===== src/rtl/sw_input_conditioner.sv =====
// Conditions the raw slide-switch inputs for the complex-multiplier FSM.
// The handshake switch and the data switches are brought into the clk domain
// through two-flop synchronisers. The handshake is then debounced. The block
// emits one-cycle rise/fall strobes and captures the data word on each
// debounced rising edge.
//
// Ports:
//   clk       system clock
//   reset_n   asynchronous active-low reset, released synchronously upstream
//   hs_raw    raw handshake switch (asynchronous)
//   data_raw  raw data-word switches (asynchronous)
//   hs_level  debounced handshake level
//   hs_rise   one-cycle strobe on a debounced 0->1
//   hs_fall   one-cycle strobe on a debounced 1->0
//   data_out  word captured on hs_rise, held otherwise
//   busy      high while a handshake level change is being qualified
module sw_input_conditioner #(
    parameter int unsigned WORD_W          = 8,
    parameter int unsigned DEBOUNCE_CYCLES = 100000
) (
    input  logic              clk,
    input  logic              reset_n,
    input  logic              hs_raw,
    input  logic [WORD_W-1:0] data_raw,
    output logic              hs_level,
    output logic              hs_rise,
    output logic              hs_fall,
    output logic [WORD_W-1:0] data_out,
    output logic              busy
);

    localparam int unsigned CNT_W = $clog2(DEBOUNCE_CYCLES + 1);

    typedef enum logic [1:0] {
        ST_LOW     = 2'd0,
        ST_RISING  = 2'd1,
        ST_HIGH    = 2'd2,
        ST_FALLING = 2'd3
    } state_t;

    logic              hs_s1;
    logic              hs_s;
    logic [WORD_W-1:0] dat_s1;
    logic [WORD_W-1:0] dat_s;

    state_t            state;
    state_t            state_nxt;
    logic [CNT_W-1:0]  cnt;
    logic [CNT_W-1:0]  cnt_nxt;
    logic [CNT_W-1:0]  cnt_inc;
    logic              rise_nxt;
    logic              fall_nxt;
    logic              level_nxt;
    logic              busy_nxt;
    logic [WORD_W-1:0] data_nxt;

    // Two-flop synchronisers, no logic between the stages.
    always_ff @(posedge clk or negedge reset_n) begin
        if (!reset_n) begin
            hs_s1  <= 1'b0;
            hs_s   <= 1'b0;
            dat_s1 <= '0;
            dat_s  <= '0;
        end else begin
            hs_s1  <= hs_raw;
            hs_s   <= hs_s1;
            dat_s1 <= data_raw;
            dat_s  <= dat_s1;
        end
    end

    // cnt holds the number of consecutive differing cycles already seen,
    // so cnt_inc is the count including the current cycle. It never exceeds
    // DEBOUNCE_CYCLES because reaching it forces the level change.
    assign cnt_inc = cnt + CNT_W'(1);

    // Next-state logic: a new level is accepted on the edge where it has
    // been present on hs_s for DEBOUNCE_CYCLES consecutive cycles.
    always_comb begin
        state_nxt = state;
        cnt_nxt   = cnt;
        rise_nxt  = 1'b0;
        fall_nxt  = 1'b0;
        data_nxt  = data_out;
        case (state)
            ST_LOW, ST_RISING: begin
                if (!hs_s) begin
                    state_nxt = ST_LOW;
                    cnt_nxt   = '0;
                end else if (cnt_inc == CNT_W'(DEBOUNCE_CYCLES)) begin
                    state_nxt = ST_HIGH;
                    cnt_nxt   = '0;
                    rise_nxt  = 1'b1;
                    data_nxt  = dat_s;
                end else begin
                    state_nxt = ST_RISING;
                    cnt_nxt   = cnt_inc;
                end
            end
            ST_HIGH, ST_FALLING: begin
                if (hs_s) begin
                    state_nxt = ST_HIGH;
                    cnt_nxt   = '0;
                end else if (cnt_inc == CNT_W'(DEBOUNCE_CYCLES)) begin
                    state_nxt = ST_LOW;
                    cnt_nxt   = '0;
                    fall_nxt  = 1'b1;
                end else begin
                    state_nxt = ST_FALLING;
                    cnt_nxt   = cnt_inc;
                end
            end
            default: begin
                state_nxt = ST_LOW;
                cnt_nxt   = '0;
            end
        endcase
        level_nxt = (state_nxt == ST_HIGH) || (state_nxt == ST_FALLING);
        busy_nxt  = (state_nxt == ST_RISING) || (state_nxt == ST_FALLING);
    end

    // State, counter and registered outputs.
    always_ff @(posedge clk or negedge reset_n) begin
        if (!reset_n) begin
            state    <= ST_LOW;
            cnt      <= '0;
            hs_level <= 1'b0;
            hs_rise  <= 1'b0;
            hs_fall  <= 1'b0;
            data_out <= '0;
            busy     <= 1'b0;
        end else begin
            state    <= state_nxt;
            cnt      <= cnt_nxt;
            hs_level <= level_nxt;
            hs_rise  <= rise_nxt;
            hs_fall  <= fall_nxt;
            data_out <= data_nxt;
            busy     <= busy_nxt;
        end
    end

endmodule


===== config.mk =====
export PLATFORM = ihp-sg13g2
export DESIGN_NAME = sw_input_conditioner
export DESIGN_NICKNAME = d
export VERILOG_FILES = /design/src/rtl/sw_input_conditioner.sv
export SDC_FILE = /design/constraint.sdc
export NUM_CORES = 1
export LEC_CHECK = 0
export ABC_AREA = 1
export BUFFER_PORTS_ARGS = -buffer_cell sg13g2_buf_4
export CELL_PAD_IN_SITES_DETAIL_PLACEMENT = 1
export CELL_PAD_IN_SITES_GLOBAL_PLACEMENT = 1
export CORE_AREA = 20 20 117 120
export DETAILED_ROUTE_END_ITERATION = 10
export DIE_AREA = 0 0 137 140
export GPL_ROUTABILITY_DRIVEN = 0
export HOLD_SLACK_MARGIN = 0.15
export PLACE_DENSITY_LB_ADDON = 0.1
export SYNTH_ARGS = -nofsm -noshare
export SYNTH_HDL_FRONTEND = slang
export SYNTH_SLANG_ARGS = --single-unit
export TNS_END_PERCENT = 10

===== constraint.sdc =====
create_clock -name clk -period 2.8 [get_ports clk]
set_input_delay 0.7 -clock clk [delete_from_list [all_inputs] [get_ports clk]]
set_output_delay 0.7 -clock clk [all_outputs]
set_load 0.02 [all_outputs]

## Yosys cells after proc, flatten, opt, wreduce, memory -nomap -nowiden

Index checks and enable logic that the tools add are counted.

| storage, ports and cells | value |
|---|---|
| register bits | 49 |
| bits of input ports | 11 |
| output and inout bits | 12 |

| operators by class | value |
|---|---|
| add/subtract/negate cells | 1 |
| equal/unequal tests | 7 |
| mux-type cells | 14 |
| reductions and logical operators | 6 |

Operators with widths:

| kind | count |
|---|---|
| 2-to-1 mux 17 bit | 3 |
| case mux 17 bit (2 select lines) | 1 |
| adder 17 x 1 -> 17 bit (second input constant) | 1 |
| == test 17 bit (second input constant) | 1 |
| == test 2 bit (second input constant) | 4 |
| 2-to-1 mux 2 bit | 4 |
| 2-to-1 mux 1 bit | 5 |
| == test 2 x 1 -> 1 bit (second input constant) | 2 |
| case mux 2 bit (2 select lines) | 1 |
| OR reduction 2 bit | 2 |
| AND reduction 3 bit | 1 |
| zero test 2 bit | 1 |
| logical OR 1 bit | 2 |

## Depth between registers and ports, before layout

Gate-level depths: netlist (run 1).

| logic depth | value |
|---|---|
| word-level depth | 7 |
| depth in mapped cells | 15 |
| gate-level depth less buffers | 14 |

## Worst setup path before layout (run 1)

No wires, ideal clock.

| path | value |
|---|---|
| path type | register to register |
| start point | register cnt[0] |
| end point | register data_out[0] |
| setup time | 0.118 ns |
| arrival time | 1.463 ns |
| path slack | 1.219 ns |
| cell stages (with the launch flop) | 14 |
| path buffers | 1 |
| period minus slack after synthesis | 1.581 ns |
| cells stage by stage | dfrbpq_1 nand3_1 nor3_2 nand4_1 nor2b_2 nand4_1 nor2_2 nand3_1 nand2_1 nand2_2 nor2_2 buf_8 nand3_1 nand2_1 |

| between the ends | value |
|---|---|
| word-level cells in the longest chain between the ends | 3 |

Ends and longest elaborated chain:

| what | RTL line | RTL |
|---|---|---|
| from (decl) | 48 | `logic [CNT_W-1:0] cnt;` |
| from (signal assigned) | 134 | `cnt <= cnt_nxt;` |
| adder 17 x 1 -> 17 bit | 75 | `assign cnt_inc = cnt + CNT_W'(1);` |
| == test 17 bit | 90 | `end else if (cnt_inc == CNT_W'(DEBOUNCE_CYCLES)) begin` |
| AND reduction 3 bit (no source line) | - |  |
| to (signal assigned) | 138 | `data_out <= data_nxt;` |
| to (decl) | 28 | `output logic [WORD_W-1:0] data_out,` |

No other way between the ends.
A chain may end at the register's enable or synchronous reset.

## Worst setup path in the final report (run 1)

| path | value |
|---|---|
| start point | register cnt[0] |
| end point | register data_out[7] |

Same word-level chain as after synthesis.

==> results_dict.tcl, run 1 <==
set metrics [dict create \
    seq_area_frac_synth_pct 68.89 \
    die_w_um 137 \
    syn-instance-count 166 \
    dp_hpwl_mm 3.972 \
    p_leak_nw 333.3 \
    vias_per_cell 5.887 \
    cp-start-kind "flop" \
    max_slew_margin_pct 87.88 \
    grt_pass1_wl_mm 8.661 \
    core_um2 9117 \
    via_count 1201 \
    die_h_um 140 \
    dieArea_um2 19180 \
    r2r-start "cnt[0]$_DFF_PN0_" \
    cp.required_ns 2.91 \
    drtIter0Drc 51 \
    fin_ws_ns 0.7571 \
    yosys_warnings 1 \
    min_to "dat_s[2]$_DFF_PN0_" \
    powerDensity_nw_per_um2 314.6 \
    holdCritStartpoint "dat_s1[2]$_DFF_PN0_" \
    synth.largest_area_cell "dfrbpq_1" \
    timing_worst_slew_pin_value_ns 0.3040 \
    yosys-top-cells-area "dfrbpq_1 69%, nand2_1 5.6%, nand3_1 4.6%" \
    cts_tree "done" \
    synth_top_area_share_pct 68.89 \
    outcome "finished clean" \
    drv_cap 0 \
    drc 0 \
    fin_crit_ns 2.043 \
    max_freq_mhz 489.5 \
    min_path_type "reg -> reg" \
    cts.sinks 47 \
    diodes 0 \
    synthFlopType "dfrbpq_1" \
    gr-total-overflow 0 \
    finalSetupViolCount 0 \
    drv_fanout 0 \
    routedWlPerCell_um 25.62 \
    endpoint_kind "flop" \
    rr_worst_depth 13 \
    postCtsSetupBuffers 0 \
    grtUsageTotal_pct 4.207 \
    clk_pin_slew_ns 0.04 \
    drt_wl_total_mm 5.226 \
    place_ws_ns 0.7344 \
    r2r_slack_ns 0.76 \
    fin_setup_tns_ns 0 \
    rsz0062_at_grt "no" \
    fin_crit_sh_pct 72.96 \
    layout.nets 216 \
    routed-wl-metal3_mm 2.139 \
    row_count 25 \
    antenna_found_initial 0 \
    worst-setup-path-type "reg -> reg" \
    slew_viol_final 0 \
    holdPathStages 0 \
    crit_fanout 8 \
    clock_latency_ns 0.23 \
    tap_cells 0 \
    root_buffer "buf_4" \
    first_pass_iters 2 \
    portBuffers 22 \
    avgSynthCellArea_um2 20.13 \
    grt_max_degree 9 \
    drt-metal2-wl_mm 3.061 \
    yosys.cell_types.count 24 \
    ant_nets 0 \
    syn-num-nets 177 \
    hold_violations 0 \
    cts_max_level 3 \
    r2r-end "data_out[7]$_DFFE_PN0P_" \
    irDropWorstVdd_mv 2.944 \
    grt_pass1_vias 1305 \
    floorplan.initialDensity_pct 36.66 \
    cts.repair.resized 0 \
    fin_skew_ns 0.006170 \
    synth-seq-cells 47 \
    synth_area_um2 3342 \
    cts_buffers 9 \
    drive_gt1_share_pct 20.59 \
    max-clock-path-buffers 2 \
    crit_arrival_ns 2.16 \
    io_pins 23 \
    wl_metal4_um 25 \
    cts_hold_buf 0 \
    area_growth_pct 14.17 \
]
## stage by stage
step	hold WS [ns]	power, mW	instances	instance area [µm²]	utilization, %
floorplan	0.1836	0.9330	166	3342	-
global placement	0.1843	0.9529	194	3680	40.36
detailed placement	0.1848	0.9547	194	3680	40.36
CTS	0.1909	1.213	204	3816	41.85
global route	0.1901	1.239	204	3816	41.85
finish	0.1908	1.200	204	3816	41.85
## state kept, by name, indices dropped and copies added (netlist names), 8 cells and up
name,count
dat_s1,8
data_out,8
cnt,17
dat_s,8
## where the power goes
part           internal, mW  switching (mW)
Clock                 0.119           0.138
Sequential            0.912         0.00396
Combinational        0.0107          0.0160
Total                  1.04           0.158
## cell usage in the layout (no fill, tap or decap)
| master | Yosys | layout |
|---|---|---|
| nand2_1 | 26 | 26 |
| o21ai_1 | 1 | 1 |
| dfrbpq_1 | 47 | 47 |
| nand3_1 | 17 | 17 |
| nor2b_1 | 1 | 1 |
| a21oi_1 | 2 | 2 |
| nor3_2 | 4 | 4 |
| and2_1 | 2 | 2 |
| xnor2_1 | 4 | 4 |
| nor2b_2 | 1 | 1 |
| buf_1 | 1 | 10 |
| inv_2 | 1 | 1 |
| nor2_1 | 18 | 18 |
| xor2_1 | 1 | 1 |
| inv_1 | 15 | 16 |
| nor3_1 | 8 | 8 |
| nor4_1 | 1 | 1 |
| buf_4 | 1 | 31 |
| nand2b_1 | 4 | 4 |
| nand4_1 | 4 | 4 |
| nand2_2 | 2 | 2 |
| nor2_2 | 3 | 3 |
## synthesized netlist by cell type, types with 3 or more instances
master,instances
nor3_2,4
nand2_1,26
nor2_2,3
dfrbpq_1,47
nand3_1,17
nor3_1,8
nand2b_1,4
nor2_1,18
xnor2_1,4
nand4_1,4
inv_1,15
## final cells by class
cell class,count,area [µm²]
fillers,609,5302
inverters,16,88.91
flip-flops and latches,47,2302
clock buffers,9,130.6
multi-input cells,99,896.3
repair buffers,32,391.9
clock inverters,1,5.443
## logic make-up (layout without fill, tap and decap cells)
| group | count (synthesis) | in the layout | share of synthesized area [%] |
|---|---|---|---|
| buffers and inverters | 20 | 58 | 4.289 |
| xor gates and xnor gates | 5 | 5 | 2.172 |
| AOI/OAI and AO/OA | 3 | 3 | 0.8143 |
| and+or+nand+nor | 91 | 91 | 23.83 |
| DFF | 47 | 47 | 68.89 |
## layer usage
layer	vias up	share of wire [%]	GRT usage, %
Metal1	649	-	-
Metal3	6	41	6.134
Metal5	-	0	0
Metal2	546	59	11.43
Metal4	0	0.48	0
## worst max path at each step
stage                startpoint                      end  cells past startpoint
5_1_grt        cnt[0]$_DFF_PN0_  data_out[7]$_DFFE_PN0P_                     13
6_report       cnt[0]$_DFF_PN0_  data_out[7]$_DFFE_PN0P_                     13
3_5_place_dp   cnt[0]$_DFF_PN0_  data_out[7]$_DFFE_PN0P_                     13
2_1_floorplan  cnt[0]$_DFF_PN0_  data_out[0]$_DFFE_PN0P_                     13
3_3_place_gp   cnt[0]$_DFF_PN0_  data_out[7]$_DFFE_PN0P_                     13
4_1_cts        cnt[0]$_DFF_PN0_  data_out[7]$_DFFE_PN0P_                     13
## worst max-delay path: stages, from the launching register on
cell	delay, ns
dfrbpq_1	0.22
nand3_1	0.16
nor3_2	0.20
nand4_1	0.20
nor2b_2	0.12
nand4_1	0.14
nor2_2	0.12
nand3_1	0.15
nand2_1	0.10
nand2_2	0.06
nor2_2	0.11
buf_1	0.18
nand3_1	0.11
nand2_1	0.05
No activity file was read; power rests on OpenSTA's default activity.
==> run 2, diff against run 1 <==
- ABC_AREA: 1 -> 0
- CORE_AREA: 20 20 117 120 -> 20 20 115 118
- DIE_AREA: 0 0 137 140 -> 0 0 135 138
- clock period: 2.8 -> 1.8 ns (I/O delays scaled with it)
==> results_dict.tcl, run 2 <==
set metrics [dict create \
    crit_fanout 8 \
    fin_crit_sh_pct 91.49 \
    drv_cap 0 \
    ant_nets 0 \
    clk_pin_slew_ns 0.05 \
    hold_violations 0 \
    dp_hpwl_mm 3.555 \
    holdPathStages 0 \
    rsz0062_at_grt "no" \
    clockPowerShare_pct 21.5 \
    fin_setup_tns_ns 0 \
    synth_most_common_cell "dfrbpq_1" \
    cp-start-kind "flop" \
    drtIter0Drc 36 \
    crit_arrival_ns 1.76 \
    rr_worst_depth 5 \
    core_um2 8936 \
    drt_wl_total_mm 4.772 \
    regMostFlops "cnt" \
    cts_buffers 9 \
    grt_pass1_wl_mm 7.610 \
    outcome "finished clean" \
    max_slew_margin_pct 82.02 \
    row_count 25 \
    sw_frac_of_total_pct 13.18 \
    cp_cell_sequence "nand4_1, nor2_1, and4_2, nand3_1, mux2_1" \
    syn-instance-count 132 \
    grtUsageTotal_pct 3.804 \
    cts_tree "done" \
    die_h_um 138 \
    via_count 1013 \
    syn-num-nets 143 \
    cp_top_family "simple AND/OR/NAND/NOR gates" \
    slowest_stage "nand3_1" \
    yosys-top-cells-area "dfrbpq_1 71%, mux2_1 5.6%, nor2_1 4.0%" \
    cts.repair.resized 0 \
    wl_metal4_um 0 \
    yosys_warnings 1 \
    p_int_mw 1.624 \
    tap_cells 0 \
    dieArea_um2 18630 \
    largest_reg_flops 17 \
    slowest_delay_ns 0.39 \
    power.net_switching_uw 246.6 \
    area_growth_pct 15.92 \
    endpoint_kind "flop" \
    final_common_cell "dfrbpq_1" \
    dpl_cell_area_um2 3603 \
    timing_worst_slew_pin_value_ns 0.4509 \
    powerDensity_nw_per_um2 500.3 \
    synthFlopType "dfrbpq_1" \
    r2r-end "data_out[0]$_DFFE_PN0P_" \
    r2r-start "cnt[0]$_DFF_PN0_" \
    ys_top_cells_by_count "47 x dfrbpq_1, 18 x nor2_1, 10 x mux2_1, 9 x nand2_1, 9 x xor2_1" \
    slew_viol_final 0 \
    critPathBufInv 0 \
    antenna_found_initial 0 \
    avgSynthCellArea_um2 24.44 \
    fin_skew_ns 0.004716 \
    fin_crit_ns 1.647 \
    r2r_slack_ns 0.15 \
    die_w_um 135 \
    io_pins 23 \
    synth_top_area_share_pct 71.37 \
    finalSetupViolCount 0 \
    grt_pass1_vias 1157 \
    max-clock-path-buffers 2 \
    min_path_type "reg -> reg" \
    synth_area_um2 3226 \
    drive_gt1_share_pct 19.08 \
    min_to "dat_s[3]$_DFF_PN0_" \
    yosys.cell_types.count 20 \
    share_seq_of_total_power_pct 76.3 \
    clock_latency_ns 0.23 \
    cts_max_level 3 \
    gr-total-overflow 0 \
    grt_max_degree 9 \
    most-common-layout-cells "47 x dfrbpq_1, 31 x buf_4, 18 x nor2_1" \
    seq_area_frac_synth_pct 71.37 \
    worst-setup-path-type "reg -> reg" \
    floorplan.initialDensity_pct 36.10 \
    max_freq_mhz 607.2 \
    cts_hold_buf 0 \
    holdCritStartpoint "dat_s1[3]$_DFF_PN0_" \
    synth-seq-cells 47 \
    drc 0 \
    cts.sinks 47 \
    root_buffer "buf_4" \
    drv_fanout 0 \
    postCtsSetupBuffers 0 \
    final_area_um2 3739 \
    vias_per_cell 5.855 \
    p_leak_nw 332.3 \
    drt-metal2-wl_mm 2.660 \
    portBuffers 22 \
    irDropWorstVdd_mv 4.834 \
    routedWlPerCell_um 27.58 \
    first_pass_iters 4 \
    layout.nets 185 \
    diodes 0 \
    synth.largest_area_cell "dfrbpq_1" \
    routed-wl-metal3_mm 2.111 \
    power_frac_comb_pct 2.2 \
    cp.required_ns 1.91 \
]
==> run 2: cells by family (layout without fill, tap and decap cells) <==
family	count (synthesis)	after routing	share of synthesized area, %
DFF	47	47	71.37
and+or+nand+nor	47	47	12.71
xor gates and xnor gates	16	16	7.199
muxes	10	10	5.624
buffers and inverters	9	50	1.856
AOI/OAI and AO/OA	3	3	1.237
==> run 2: how the worst max path moves through the flow <==
| stage | startpoint | end | slack (ns) | depth (start not counted) |
|---|---|---|---|---|
| global route | cnt[0]$_DFF_PN0_ | data_out[1]$_DFFE_PN0P_ | 0.01 | 5 |
| detailed placement | cnt[0]$_DFF_PN0_ | data_out[6]$_DFFE_PN0P_ | 0.14 | 5 |
| finish | cnt[0]$_DFF_PN0_ | data_out[0]$_DFFE_PN0P_ | 0.15 | 5 |
| global placement | cnt[0]$_DFF_PN0_ | data_out[0]$_DFFE_PN0P_ | 0.21 | 5 |
| floorplan | cnt[0]$_DFF_PN0_ | data_out[0]$_DFFE_PN0P_ | 0.42 | 6 |
| CTS | cnt[0]$_DFF_PN0_ | data_out[0]$_DFFE_PN0P_ | 0.12 | 5 |
==> run 2: layer usage <==
metal | vias to the layer above | GRT usage [%] | part of all wire (%)
Metal1 | 562 | - | -
Metal2 | 451 | 9.524 | 56
Metal3 | 0 | 6.048 | 44
Metal4 | 0 | 0 | 0
Metal5 | - | 0 | 0
==> run 2: final cells by class <==
class / instances / area (µm²)
Sequential cell: 47 / 2302
Clock buffer: 9 / 130.6
Fill cell: 570 / 5196
Timing Repair Buffer: 33 / 399.2
Inverter: 7 / 38.10
Multi-Input combinational cell: 76 / 863.7
Clock inverter: 1 / 5.443
==> run 2: power by group through the flow <==
| stage | registers, mW | clock network (mW) | logic, mW |
|---|---|---|---|
| 3_5_place_dp | 1.44 | 0 | 0.0422 |
| 4_1_cts | 1.43 | 0.419 | 0.0427 |
| 2_1_floorplan | 1.44 | 0 | 0.00860 |
| 6_report | 1.43 | 0.403 | 0.0413 |
| 5_1_grt | 1.43 | 0.457 | 0.0463 |
| 3_3_place_gp | 1.44 | 0 | 0.0406 |
==> run 2: metrics by stage <==
step / utilization (%) / hold WS, ns / instances / power (mW) / worst slack (ns)
after floorplan: - / 0.1836 / 132 / 1.452 / 0.4169
after CTS: 41.85 / 0.1975 / 173 / 1.888 / 0.1197
after global routing: 41.85 / 0.2009 / 173 / 1.930 / 0.01256
final: 41.85 / 0.1960 / 173 / 1.871 / 0.1532
after global placement: 40.32 / 0.1843 / 163 / 1.484 / 0.2111
after detailed placement: 40.32 / 0.1848 / 163 / 1.486 / 0.1358
==> run 3, diff against run 2 <==
- CORE_AREA: 20 20 115 118 -> 20 20 109 112
- DIE_AREA: 0 0 135 138 -> 0 0 129 132
==> results_dict.tcl, run 3 (synthesis gave the netlist of run 2 again) <==
set metrics [dict create \
    cts_buffers 9 \
    floorplan.initialDensity_pct 41.79 \
    hold_violations 0 \
    power.net_switching_uw 244.3 \
    fin_cells 173 \
    antenna_found_initial 0 \
    finalSetupViolCount 0 \
    row_count 23 \
    root_buffer "buf_4" \
    irDropWorstVdd_mv 2.644 \
    gr-total-overflow 0 \
    power_frac_comb_pct 2.1 \
    worst-setup-path-type "reg -> reg" \
    nFillCells 481 \
    clockPowerShare_pct 21.5 \
    endpoint_kind "flop" \
    die_h_um 132 \
    die_w_um 129 \
    powerDensity_nw_per_um2 498.6 \
    cts_max_level 3 \
    multi_input_comb_area_um2 863.7 \
    p_leak_nw 254.5 \
    power_mw 1.868 \
    share_seq_of_total_power_pct 76.4 \
    cp-start-kind "flop" \
    max_slew_margin_pct 89.12 \
    grt_max_degree 9 \
    fin_setup_tns_ns 0 \
    drc 0 \
    vias_per_cell 5.751 \
    rsz0062_at_grt "no" \
    layout.nets 185 \
    most-common-layout-cells "47 x dfrbpq_1, 32 x buf_4, 18 x nor2_1" \
    grt_pass1_wl_mm 7.380 \
    min_path_type "reg -> reg" \
    io_pins 23 \
    p_int_mw 1.624 \
    regMostFlops "cnt" \
    crit_fanout 8 \
    fin_skew_ns 0.005403 \
    drv_cap 0 \
    cts_tree "done" \
    drv_fanout 0 \
    outcome "finished clean" \
    ant_nets 0 \
    drive_gt1_share_pct 19.65 \
    fin_crit_sh_pct 79.27 \
    max-clock-path-buffers 2 \
    max_freq_mhz 700.8 \
    dieArea_um2 17030 \
    crit_arrival_ns 1.54 \
    post-route-util_pct 48.53 \
    drtIter0Drc 55 \
    drt_wl_total_mm 4.628 \
    grt_pass1_vias 1116 \
    fin_crit_ns 1.427 \
    tap_cells 0 \
    clk_pin_slew_ns 0.05 \
    first_pass_iters 4 \
    core_um2 7720 \
    largest_reg_flops 17 \
    slew_viol_final 0 \
    routedWlPerCell_um 26.75 \
    cts.sinks 47 \
    timing_worst_slew_pin_value_ns 0.2729 \
    portBuffers 22 \
    seq_area_um2 2302 \
    dp_hpwl_mm 3.483 \
    cp.required_ns 1.91 \
    area_growth_pct 16.14 \
    via_count 995 \
    diodes 0 \
    sw_frac_of_total_pct 13.08 \
    grtUsageTotal_pct 4.114 \
    clock_latency_ns 0.23 \
    cts.repair.resized 0 \
    final_common_cell "dfrbpq_1" \
    dp_cells 162 \
]
[run 3: worst max-delay path, cell delays in order, from the launching register on]
cell      delay (ns)
dfrbpq_1        0.23
nand4_1         0.27
nor4_2          0.21
mux2_1          0.23
nand3_1         0.06
buf_4           0.13
mux2_1          0.17
[run 3: what timing repair did]
action	in CTS	in global routing
setup buffers	0	1
endpoints found under the setup margin	0	5
hold buffers	0	0
[run 3: power by group through the flow]
| stage | sequential (mW) | clock [mW] | combinational [mW] |
|---|---|---|---|
| after floorplan | 1.44 | 0 | 0.00860 |
| after global placement | 1.44 | 0 | 0.0400 |
| after detailed placement | 1.44 | 0 | 0.0411 |
| after CTS | 1.43 | 0.424 | 0.0415 |
| after global routing | 1.43 | 0.456 | 0.0445 |
| final | 1.43 | 0.401 | 0.0398 |
[run 3: stage by stage]
step | hold WS (ns) | area (µm²) | setup WS, ns
after CTS | 0.1958 | 3732 | 0.1066
final | 0.1941 | 3747 | 0.3731
after global routing | 0.2000 | 3747 | 0.2719
after floorplan | 0.1836 | 3226 | 0.4169
after global placement | 0.1843 | 3596 | 0.2248
after detailed placement | 0.1848 | 3596 | 0.1197
[run 3: final timing paths]
path / from / endpoint / slack [ns] / cells past startpoint
max reg2reg: cnt[0]$_DFF_PN0_ / data_out[7]$_DFFE_PN0P_ / 0.37 / 6
max in group asynchronous: reset_n / data_out[6]$_DFFE_PN0P_ / 0.91 / 3
min in group asynchronous: reset_n / cnt[10]$_DFF_PN0_ / 0.43 / 1
max: cnt[0]$_DFF_PN0_ / data_out[7]$_DFFE_PN0P_ / 0.37 / 6
min: hs_s1$_DFF_PN0_ / hs_s$_DFF_PN0_ / 0.19 / 0
min reg2reg: hs_s1$_DFF_PN0_ / hs_s$_DFF_PN0_ / 0.19 / 0
[run 3: final cells by class]
| class | instances | area share [%] |
|---|---|---|
| sequential | 47 | 61.45 |
| multi-input combinational | 76 | 23.05 |
| timing repair buffer | 33 | 10.85 |
| clock buffer | 9 | 3.487 |
| inverter | 7 | 1.017 |
| clock inverter | 1 | 0.1453 |
[run 3: metal layers]
layer   share of wire (%)  routed length (µm)  GRT usage, %  vias up
Metal1                  -                   -             -      558
Metal2                 60                2761         10.75      435
Metal3                 40                1855         6.159        2
Metal4               0.22                  10             0        0
Metal5                  0                   0             0        -
